--- src/rtl/aer_pkg.sv ---
// Shared access-size encodings and response payload for the SRAM byte
// read controller.
package aer_pkg;

    // Widest SRAM word supported; payload data is sized to it.
    localparam int MAX_WIDTH = 64;

    typedef enum logic [1:0] {
        SIZE_BT = 2'd0,
        SIZE_HW = 2'd1,
        SIZE_WD = 2'd2,
        SIZE_DW = 2'd3
    } size_t;

    typedef struct packed {
        logic [MAX_WIDTH-1:0] data;
        logic                 err;
    } rd_rsp_t;

endpackage

--- src/rtl/sram_rsp_fifo.sv ---
// Synchronous DEPTH x rd_rsp_t response FIFO.
// Ports: push/push_data_i in, pop/pop_data_o out, full_o, empty_o, cnt_o.
module sram_rsp_fifo
    import aer_pkg::*;
#(
    parameter int DEPTH = 2,
    localparam int CW = $clog2(DEPTH + 1),
    localparam int PW = (DEPTH > 1) ? $clog2(DEPTH) : 1
) (
    input  logic          clk_i,
    input  logic          rst_i,
    input  logic          push_i,
    input  rd_rsp_t       push_data_i,
    input  logic          pop_i,
    output rd_rsp_t       pop_data_o,
    output logic          full_o,
    output logic          empty_o,
    output logic [CW-1:0] cnt_o
);

    rd_rsp_t       mem [DEPTH];
    logic [PW-1:0] wr_ptr;
    logic [PW-1:0] rd_ptr;
    logic          do_push;
    logic          do_pop;

    function automatic logic [PW-1:0] ptr_inc(input logic [PW-1:0] p);
        return (p == PW'(DEPTH - 1)) ? '0 : p + 1'b1;
    endfunction

    assign full_o     = (cnt_o == CW'(DEPTH));
    assign empty_o    = (cnt_o == '0);
    assign do_pop     = pop_i & ~empty_o;
    // A push into a full buffer is legal when a pop frees a slot this cycle.
    assign do_push    = push_i & (~full_o | do_pop);
    assign pop_data_o = mem[rd_ptr];

    always_ff @(posedge clk_i or posedge rst_i) begin
        if (rst_i) begin
            wr_ptr <= '0;
            rd_ptr <= '0;
            cnt_o  <= '0;
        end else begin
            if (do_push) wr_ptr <= ptr_inc(wr_ptr);
            if (do_pop)  rd_ptr <= ptr_inc(rd_ptr);
            unique case ({do_push, do_pop})
                2'b10:   cnt_o <= cnt_o + 1'b1;
                2'b01:   cnt_o <= cnt_o - 1'b1;
                default: cnt_o <= cnt_o;
            endcase
        end
    end

    always_ff @(posedge clk_i) begin
        if (do_push) mem[wr_ptr] <= push_data_i;
    end

endmodule

--- src/rtl/sram_byte_rd_ctrl.sv ---
// Byte-addressed read controller over a 1-cycle SRAM: issues word reads,
// extracts/extends the addressed lane(s), returns in-order buffered responses.
// Ports: req_* (valid/ready request), sram_* (read port), rsp_* (valid/ready response).
module sram_byte_rd_ctrl
    import aer_pkg::*;
#(
    parameter int WIDTH     = 16,
    parameter int DEPTH     = 16,
    parameter int RSP_DEPTH = 2,
    localparam int AWIDTH  = $clog2(DEPTH * WIDTH / 8),
    localparam int BIT_END = $clog2(WIDTH / 8),
    localparam int SAW     = $clog2(DEPTH)
) (
    input  logic              clk_i,
    input  logic              rst_i,
    input  logic              req_valid_i,
    output logic              req_ready_o,
    input  logic [AWIDTH-1:0] req_addr_i,
    input  logic [1:0]        req_size_i,
    input  logic              req_signed_i,
    output logic              sram_en_o,
    output logic [SAW-1:0]    sram_addr_o,
    input  logic [WIDTH-1:0]  sram_rdata_i,
    output logic              rsp_valid_o,
    input  logic              rsp_ready_i,
    output logic [WIDTH-1:0]  rsp_data_o,
    output logic              rsp_err_o
);

    localparam int CW = $clog2(RSP_DEPTH + 1);

    size_t              req_size;
    logic               req_err;
    logic               accept;
    logic               pop;
    logic               s1_valid;
    logic [BIT_END-1:0] s1_lane;
    size_t              s1_size;
    logic               s1_signed;
    logic               s1_err;
    rd_rsp_t            push_data;
    rd_rsp_t            head;
    logic               fifo_full;
    logic               fifo_empty;
    logic [CW-1:0]      fifo_cnt;
    logic               unused_bits;

    function automatic logic chk_err(input logic [AWIDTH-1:0] addr,
                                     input size_t sz);
        logic [2:0] lo;
        logic       misalign;
        logic       oversize;
        lo       = 3'(addr);
        // For dword the 3-bit shift wraps to 0, so the mask becomes 3'b111.
        misalign = |(lo & ((3'd1 << sz) - 3'd1));
        oversize = (32'd1 << sz) > 32'(WIDTH / 8);
        return misalign | oversize;
    endfunction

    function automatic logic [WIDTH-1:0] extract(input logic [WIDTH-1:0] rd,
                                                 input logic [BIT_END-1:0] lane,
                                                 input size_t sz,
                                                 input logic sgn);
        logic [WIDTH-1:0] sh;
        logic [WIDTH-1:0] res;
        int               nb;
        logic             sb;
        sh  = rd >> {lane, 3'b000};
        nb  = 8 << sz;
        sb  = 1'b0;
        res = '0;
        for (int i = 0; i < WIDTH; i++) begin
            if (i == nb - 1) sb = sh[i];
        end
        for (int i = 0; i < WIDTH; i++) begin
            res[i] = (i < nb) ? sh[i] : (sgn & sb);
        end
        return res;
    endfunction

    assign req_size = size_t'(req_size_i);
    assign req_err  = chk_err(req_addr_i, req_size);
    assign pop      = rsp_valid_o & rsp_ready_i;

    // Occupancy seen by the next accept: buffered + in S1 - leaving now.
    assign req_ready_o = (int'(fifo_cnt) + int'(s1_valid) - int'(pop))
                         < RSP_DEPTH;
    assign accept      = req_valid_i & req_ready_o;
    assign sram_en_o   = accept & ~req_err;
    assign sram_addr_o = req_addr_i[AWIDTH-1:BIT_END];

    always_ff @(posedge clk_i or posedge rst_i) begin
        if (rst_i) begin
            s1_valid  <= 1'b0;
            s1_lane   <= '0;
            s1_size   <= SIZE_BT;
            s1_signed <= 1'b0;
            s1_err    <= 1'b0;
        end else begin
            s1_valid <= accept;
            if (accept) begin
                s1_lane   <= req_addr_i[BIT_END-1:0];
                s1_size   <= req_size;
                s1_signed <= req_signed_i;
                s1_err    <= req_err;
            end
        end
    end

    always_comb begin
        push_data      = '0;
        push_data.err  = s1_err;
        if (!s1_err) begin
            push_data.data = MAX_WIDTH'(extract(sram_rdata_i, s1_lane,
                                                s1_size, s1_signed));
        end
    end

    sram_rsp_fifo #(
        .DEPTH (RSP_DEPTH)
    ) u_fifo (
        .clk_i       (clk_i),
        .rst_i       (rst_i),
        .push_i      (s1_valid),
        .push_data_i (push_data),
        .pop_i       (pop),
        .pop_data_o  (head),
        .full_o      (fifo_full),
        .empty_o     (fifo_empty),
        .cnt_o       (fifo_cnt)
    );

    // Payload RAM is not reset, so gate the outputs while empty.
    assign rsp_valid_o = ~fifo_empty;
    assign rsp_data_o  = fifo_empty ? '0 : head.data[WIDTH-1:0];
    assign rsp_err_o   = ~fifo_empty & head.err;

    assign unused_bits = ^head.data ^ fifo_full;

endmodule

--- config.mk ---
export PLATFORM = asap7
export DESIGN_NAME = sram_byte_rd_ctrl
export DESIGN_NICKNAME = d
export VERILOG_FILES = /design/src/rtl/aer_pkg.sv /design/src/rtl/sram_rsp_fifo.sv /design/src/rtl/sram_byte_rd_ctrl.sv
export SDC_FILE = /design/constraint.sdc
export NUM_CORES = 1
export LEC_CHECK = 0
export ABC_AREA = 1
export BUFFER_PORTS_ARGS = -buffer_cell BUFx2_ASAP7_75t_R
export CAP_MARGIN = 40
export CORE_UTILIZATION = 35
export CORNER = BC
export CTS_BUF_LIST = BUFx8_ASAP7_75t_R
export DETAILED_ROUTE_END_ITERATION = 6
export SLEW_MARGIN = 40
export SYNTH_ARGS = -nofsm -noshare
export SYNTH_HDL_FRONTEND = slang
export SYNTH_HIERARCHICAL = 1
export SYNTH_MINIMUM_KEEP_SIZE = 0
export SYNTH_SLANG_ARGS = --single-unit
export TNS_END_PERCENT = 10
--- constraint.sdc ---
# times in ps, capacitances in fF
create_clock -name clk_i -period 275 [get_ports clk_i]
set_input_delay 13.75 -clock clk_i [delete_from_list [all_inputs] [get_ports clk_i]]
set_output_delay 13.75 -clock clk_i [all_outputs]
set_load 10 [all_outputs]
### Yosys cells after proc, flatten, opt, wreduce, memory -nomap -nowiden

Memories as Yosys holds them, arrays and structs flattened.
Cells that the tools add are included.

* register bits after elaboration: 10
* latch bits: 0
* memory bits (writable): 34
* ROM bits: 0
* output and inout port bits: 24
* word-level logic and storage cells: 114
* memories: 1

Memories
* u_fifo.mem: depth 2, bits a word 17, read ports 1, clocked after Yosys merged registers in 0, write ports 1, line sram_rsp_fifo.sv:21 `rd_rsp_t mem [DEPTH];`

* add/subtract/negate cells: 8
* $mul: 0
* div/mod/pow operators: 0
* order comparisons: 18
* equality and inequality tests: 18
* shifts and indexed selects: 4
* multiplexer cells: 40
* bitwise logic cells: 13
* reductions and logical operators: 4

Operator list (count)
* $eq A5 B32 Y1 const A: 8
* $lt A5 B32 Y1 const A: 8
* $eq A4 B32 Y1 const A: 4
* $lt A4 B32 Y1 const A: 4
* $eq A3 B32 Y1 const A: 2
* $lt A3 B32 Y1 const A: 2
* $mux W1: 37
* $eq A2 B32 Y1 const A: 1
* $gt A32 B2 Y1 const B: 1
* $logic_not A32 Y1: 1
* $lt A1 B32 Y1 const A: 1
* $lt A2 B32 Y1 const A: 1
* $mux W16: 2
* $shl A1 B2 Y32 const A: 1
* $shl A4 B2 Y32 const A: 1
* $sub A32 B2 Y32 const B: 1
* $shr A16 B4 Y16: 1
* $and A1 B1 Y1: 7
* $eq A2 B2 Y1 const B: 2
* $lt A4 B3 Y1 const B: 1
* $pmux W2 S2: 1
* $sub A3 B1 Y4: 1
* $add A2 B1 Y3: 1
* $and A3 B3 Y3: 1
* other kinds (11): 15

### Depth between registers and ports, before layout

Gate-level depths: netlist of the first run.

* depth in word-level cells: 23
* mapped depth: 12
* gate-level depth less buffers: 10

### Hierarchy

The synthesis of the first run kept the hierarchy.

By module, submodules not included
* sram_rsp_fifo: times used 1, cells an instance 734, area an instance 90.032 µm², sequential area each 39.424 µm²
* sram_byte_rd_ctrl: times used 1, cells an instance 110, area an instance 12.072 µm², sequential area each 2.274 µm²

### Least setup slack after synthesis of the first run

Ideal clock, no wire load.

* path type: register to register
* start: reg u_fifo.cnt_o[1]
* end: mem u_fifo/mem[0][10] (netlist name)
* data arrival time: 211.7 ps
* setup slack: 48.5 ps
* stages on the path, launching flop included: 11
* clock period less this slack: 226.5 ps
* cells stage by stage: DFFASRHQNx1 > AND2x2 > INVx3 > NAND2x2 > INVx3 > INVx1 > AOI21x1 > NAND2x1 > BUFx6f > BUFx3 > OAI21x1

* longest elaborated chain between the ends: 8

RTL lines
* from (decl): line sram_rsp_fifo.sv:18 `output logic [CW-1:0] cnt_o`
* from (signal assigned): line sram_rsp_fifo.sv:47 `2'b10: cnt_o <= cnt_o + 1'b1;`
* from (signal assigned): line sram_rsp_fifo.sv:48 `2'b01: cnt_o <= cnt_o - 1'b1;`
* from (signal assigned): line sram_rsp_fifo.sv:49 `default: cnt_o <= cnt_o;`
* $logic_not A2 Y1: line sram_rsp_fifo.sv:32 `assign empty_o = (cnt_o == '0);`
* named net fifo_empty: line sram_byte_rd_ctrl.sv:44 `logic fifo_empty;`
* $not A1 Y1: line sram_byte_rd_ctrl.sv:134 `assign rsp_valid_o = ~fifo_empty;`
* $and A1 B1 Y1: line sram_byte_rd_ctrl.sv:83 `assign pop = rsp_valid_o & rsp_ready_i;`
* named net pop: line sram_byte_rd_ctrl.sv:35 `logic pop;`
* $and A1 B1 Y1: line sram_rsp_fifo.sv:33 `assign do_pop = pop_i & ~empty_o;`
* $or A1 B1 Y1: line sram_rsp_fifo.sv:35 `assign do_push = push_i & (~full_o | do_pop);`
* $and A1 B1 Y1: line sram_rsp_fifo.sv:35
* $mux W1: line sram_rsp_fifo.sv:55 `if (do_push) mem[wr_ptr] <= push_data_i;`
* $mux W1 (implied by the code): line sram_rsp_fifo.sv:55
* to (decl): line sram_rsp_fifo.sv:21

The timed path passes the listed nets, and every way through them passes these cells.

### Final worst setup path of the first run

* start: reg u_fifo.cnt_o[1]
* end: out sram_en_o

* longest elaborated chain between the ends: 7

RTL lines
* $logic_not A2 Y1: line sram_rsp_fifo.sv:32
* named net fifo_empty: line sram_byte_rd_ctrl.sv:44
* $not A1 Y1: line sram_byte_rd_ctrl.sv:134
* $and A1 B1 Y1: line sram_byte_rd_ctrl.sv:83
* $sub A3 B1 Y4: line sram_byte_rd_ctrl.sv:86 `assign req_ready_o = (int'(fifo_cnt) + int'(s1_valid) - int'(pop))`
* $lt A4 B3 Y1: line sram_byte_rd_ctrl.sv:87 `< RSP_DEPTH;`
* $and A1 B1 Y1: line sram_byte_rd_ctrl.sv:88 `assign accept = req_valid_i & req_ready_o;`
* $and A1 B1 Y1: line sram_byte_rd_ctrl.sv:89 `assign sram_en_o = accept & ~req_err;`
* to (decl): line sram_byte_rd_ctrl.sv:21 `output logic sram_en_o,`

The timed path passes the listed nets, and every way through them passes these cells.

==> impl_results.md, run 1 <==
* Final hold violations at 0
* Detail Route M4 WL at 53 um
* Initial core utilization at 35.6%
* Total clock sinks at 44
* # Post-CTS Setup Buffers at 0
* Drc violations at 0
* Final wirelength at 671 um
* Largest net degree at the start of global routing at 35
* Placement Setup Slack at 35.4 ps
* IO Pins at 52
* Max Clock Skew at 1.38 ps
* Die Ht at 12.6 um
* Status: completed
* Post_cts resized at 0
* Share of cells above drive strength 1 at 29.8%
* Vias per inst at 5.67
* Antenna viol nets, final at 0
* Row count at 39
* Setup_tns at 0 ps
* Sw Ratio at 48.8%
* Min Tclk post-route at 252 ps
* Final max-slew violation count at 0
* Leak at 24.5 nW
* Final Cell Area at 44.5 um2
* Global-route wire length before repair at 1.11 mm
* Area of the core at 111 um2
* Vias in the first global route at 2424
* Top sig layer: M5
* Drt pass-1 iters at 2
* RSZ-0062 raised after global routing: false
* Die Wd at 12.6 um
* CP Launch Type: register
* Arr. time, crit path at 238 ps
* Fmax at 3970 MHz
* Kind of critical path: reg2out
* Gr ovfl total at 0
* Net Switching at 0.834 mW
* Layout area overhead at 12.4%
* Clock Tree Buf Depth at 2
* Pwr Density at 38400 nW/um2
* DRT iter0 DRCs at 50
* CTS tree: done
* H-tree depth at 2
* Later-pin clock latency in the skew report at 36 ps
* Inserted Clock Buffers at 5
* Syn Inst Count at 337
* Placer congestion estimate at 0.536
* Layout Cells excl Fill at 451
* Sequential share of power at 28.9%
* Internal Dissipation at 0.876 mW
* Max-Slew Margin vs Limit at 72.6%
* CTS Root Cell: BUFx8
* Final hold slack at 2.81 ps
* Final nets at 400
* M2 WL at 310 um
* Diode count at 0
* Clock network fraction of design power at 10.3%
* Required time of the critical path at 261 ps
* Routed wl M3 at 293 um
* Reg clk slew, reported paths at 13 ps
* Worst Tran Pin Value at 87.7 ps
* Most frequent cells in the layout: INVx1 (49), BUFx2 (49), OAI21x1 (44)
* Comb pwr share at 60.9%
* FF-to-FF setup slack at 25 ps
* Worst hold path class: in2async
* Number of cells after detailed placement at 437
* Final setup fails at 0
* Setup ws final at 23.3 ps
* Fin crit share at 91.5%
* Final HPWL DP at 516 um
* Avg WL per Cell at 1.49 um
* Die area at 160 um2
* Critical path peak fanout at 19
* Hold Buf Count CTS at 6
* Max-Cap Viols at 0
* Worst Setup End Kind: output port
* Tot GR Track Use at 5.31%
* Area after DPL at 43.0 um2
* Via Count at 2557
* Peak supply drop at 11.6 mV
* Syn Area/Cell at 0.118 um2
* Port bufs at 43
* Ys Warns at 33
* Post-synthesis cell area at 39.6 um2
## area by class of cell
type / count / area [um2]
clock buffers: 5 / 0.875
clock inverters: 3 / 0.219
fillers: 619 / 66.9
inverters: 55 / 2.55
multi-input cells: 201 / 20.3
flip-flops and latches: 44 / 13.7
well taps: 78 / 2.27
tie cells: 10 / 0.437
repair buffers: 55 / 4.16
## registers in the layout, indices dropped and copies added (netlist names)
| register | count |
|---|---|
| s1_err | 1 |
| u_fifo/rd_ptr | 1 |
| u_fifo/mem | 34 |
| u_fifo/wr_ptr | 1 |
| s1_lane | 1 |
| u_fifo/cnt_o | 2 |
| s1_valid | 1 |
| s1_size | 2 |
| s1_signed | 1 |
## stage by stage
stage | utilization (%) | power, mW
finish | 40.0 | 1.71
global route | 40.0 | 1.78
CTS | 40.0 | 1.72
detailed placement | 38.6 | 1.55
global placement | 38.6 | 1.55
floorplan | - | 1.50
## worst max-delay path, cell delays in order (launching register included)
cell and delay (ps):
DFFASRHQNx1 57, AND2x2 28, INVx3 17, NAND2x2 13
OAI21x1 33, NAND2x1 15, NOR2x1 9, BUFx2 27
## layer usage
layer  up-vias  GRT usage, %
M7           -             0
M6           0             0
M5           0          1.22
M4          26          2.07
M3          97          9.77
M2        1339          13.0
M1        1095             -
## power by group through the flow
stage | Sequential, mW | Clock [mW] | Combinational [mW]
6_report | 0.494 | 0.175 | 1.04
5_1_grt | 0.500 | 0.187 | 1.09
4_1_cts | 0.494 | 0.179 | 1.05
3_5_place_dp | 0.503 | 0 | 1.05
3_3_place_gp | 0.502 | 0 | 1.04
2_1_floorplan | 0.480 | 0 | 1.02
## worst paths after layout
check | depth (start not counted) | startpoint | end
hold / removal | 4 | rst_i | u_fifo/cnt_o[1]
max in group asynchronous | 4 | rst_i | s1_valid
setup / recovery | 7 | u_fifo/cnt_o[1] | sram_en_o
setup reg to reg | 10 | u_fifo/cnt_o[1] | u_fifo/mem[0][8]
hold reg to reg | 2 | u_fifo/mem[1][8] | u_fifo/mem[1][8]
min in group clk_i | 4 | req_signed_i | s1_signed
(Power assumes the default switching activity.)
==> run 2: changes to the inputs <==
--- a/config.mk
+++ b/config.mk
@@ -12,6 +12,7 @@
 export CORNER = BC
 export CTS_BUF_LIST = BUFx8_ASAP7_75t_R
 export DETAILED_ROUTE_END_ITERATION = 6
+export RECOVER_POWER = 50
 export SLEW_MARGIN = 40
 export SYNTH_ARGS = -nofsm -noshare
 export SYNTH_HDL_FRONTEND = slang
==> impl_results.md, run 2 (synthesis results as in run 1) <==
* Vias per inst at 5.66
* Vias in the first global route at 2424
* Final nets at 400
* Area of the core at 111 um2
* Status: completed
* Arr. time, crit path at 243 ps
* Later-pin clock latency in the skew report at 36 ps
* Die Wd at 12.6 um
* Via Count at 2552
* Row count at 39
* Layout area overhead at 12.1%
* # Post-CTS Setup Buffers at 0
* Final HPWL DP at 516 um
* Layout Cells excl Fill at 451
* H-tree depth at 2
* Worst hold path class: in2async
* Gr ovfl total at 0
* Port bufs at 43
* Max-Cap Viols at 0
* Most frequent cells in the layout: BUFx2 (51), INVx1 (49), OAI21x1 (44)
* Final Cell Area at 44.4 um2
* Die area at 160 um2
* Fill cells at 618
* Antenna viol nets, final at 0
* Clock Tree Buf Depth at 2
* Drc violations at 0
* Diode count at 0
* Min Tclk post-route at 257 ps
* Final setup fails at 0
* Most flop-heavy register: u_fifo/mem
* DRT iter0 DRCs at 50
* Total clock sinks at 44
* IO Pins at 52
* Placer congestion estimate at 0.536
* Drt pass-1 iters at 2
* Final hold violations at 0
* Leading cell type in the layout, fill and taps excluded: BUFx2
* Max reg flops at 34
* CTS tree: done
* Reg2Reg Depth at 10
* Global-route wire length before repair at 1.11 mm
* Max-Slew Margin vs Limit at 66.2%
* Pwr Density at 38400 nW/um2
* Worst Setup End Kind: output port
* Final wirelength at 671 um
* Initial core utilization at 35.6%
* Setup_tns at 0 ps
* Max Clock Skew at 1.39 ps
* Leak at 24.4 nW
* FF-to-FF setup slack at 20 ps
* Critical path peak fanout at 19
* Share of cells above drive strength 1 at 29.5%
* Area after DPL at 43.0 um2
* Kind of critical path: reg2out
* Final max-slew violation count at 0
* Critical R2R Launch: u_fifo/cnt_o[1]
* R2r endpoint: u_fifo/mem[0][8]
* Number of cells after detailed placement at 437
* Peak supply drop at 11.5 mV
* Reg clk slew, reported paths at 13 ps
* Required time of the critical path at 261 ps
* Fmax at 3890 MHz
* Worst Tran Pin Value at 108 ps
* Fin crit share at 93.5%
* RSZ-0062 raised after global routing: false
* Largest regs: u_fifo/mem: 34 flops, s1_size: 2 flops, u_fifo/cnt_o: 2 flops
* CP Launch Type: register
* Inserted Clock Buffers at 5
* Tot GR Track Use at 5.31%
* Avg WL per Cell at 1.49 um
* Die Ht at 12.6 um
* Largest net degree at the start of global routing at 35
* CTS Root Cell: BUFx8
run 2: cell count changes in the layout (fill, tap and decap cells not counted):
cell / delta
NAND2x1: +1
BUFx3: -2
NAND2x2: -1
BUFx2: +2
run 2: repair_timing:
| item | CTS | global route |
|---|---|---|
| resized for setup | 0 | 0 |
| endpoints found under the setup margin | 0 | 0 |
| hold buffers | 6 | 0 |
| hold endpoints to repair | 14 | 0 |
run 2: worst max path at each step:
stage / from / endpoint / depth (start not counted)
after floorplan: u_fifo/cnt_o[1] / u_fifo/mem[0][0] / 10
after detailed placement: u_fifo/cnt_o[1] / u_fifo/mem[0][10] / 10
final: u_fifo/cnt_o[1] / sram_en_o / 7
after global placement: u_fifo/cnt_o[1] / u_fifo/mem[1][10] / 9
after CTS: u_fifo/cnt_o[1] / sram_en_o / 7
after global routing: u_fifo/cnt_o[1] / sram_en_o / 7
run 2: area by class of cell:
class	count	area, um2	area share, %
Multi-Input combinational cell	201	20.3	45.6
Clock inverter	3	0.219	0.492
Clock buffer	5	0.875	1.97
Tie cell	10	0.437	0.984
Inverter	55	2.55	5.74
Sequential cell	44	13.7	30.8
Timing Repair Buffer	55	4.13	9.28
Tap cell	78	2.27	5.12
run 2: power breakdown:
part	internal, mW	leakage [nW]	switching (mW)	total [mW]
combinational	0.364	16.9	0.673	1.04
sequential	0.422	6.63	0.0716	0.494
clock	0.0879	0.908	0.0874	0.175
total	0.874	24.4	0.832	1.71
run 2: routing by layer:
layer | track usage [%] | part of all wire, % | routed length (um)
M6 | 0 | 0 | 0
M7 | 0 | 0 | 0
M5 | 1.22 | 2.1 | 14
M3 | 9.77 | 44 | 293
M4 | 2.07 | 7.9 | 53
M2 | 13.0 | 46 | 309
run 2: critical path, stage by stage, from the launching register on:
cell and delay, ps:
DFFASRHQNx1 57, AND2x2 28, INVx3 16, NAND2x1 17, OAI21x1 35, NAND2x1 15
NOR2x1 9, BUFx2 27
run 2: per-stage QoR:
stage	worst slack [ps]	hold WS [ps]	power (mW)	util [%]
after floorplan	56.8	9.01	1.50	-
final	17.8	2.82	1.71	39.9
after CTS	19.7	2.09	1.72	40.0
after global placement	38.0	23.8	1.55	38.6
after global routing	7.61	2.07	1.77	39.9
after detailed placement	35.4	23.9	1.55	38.6
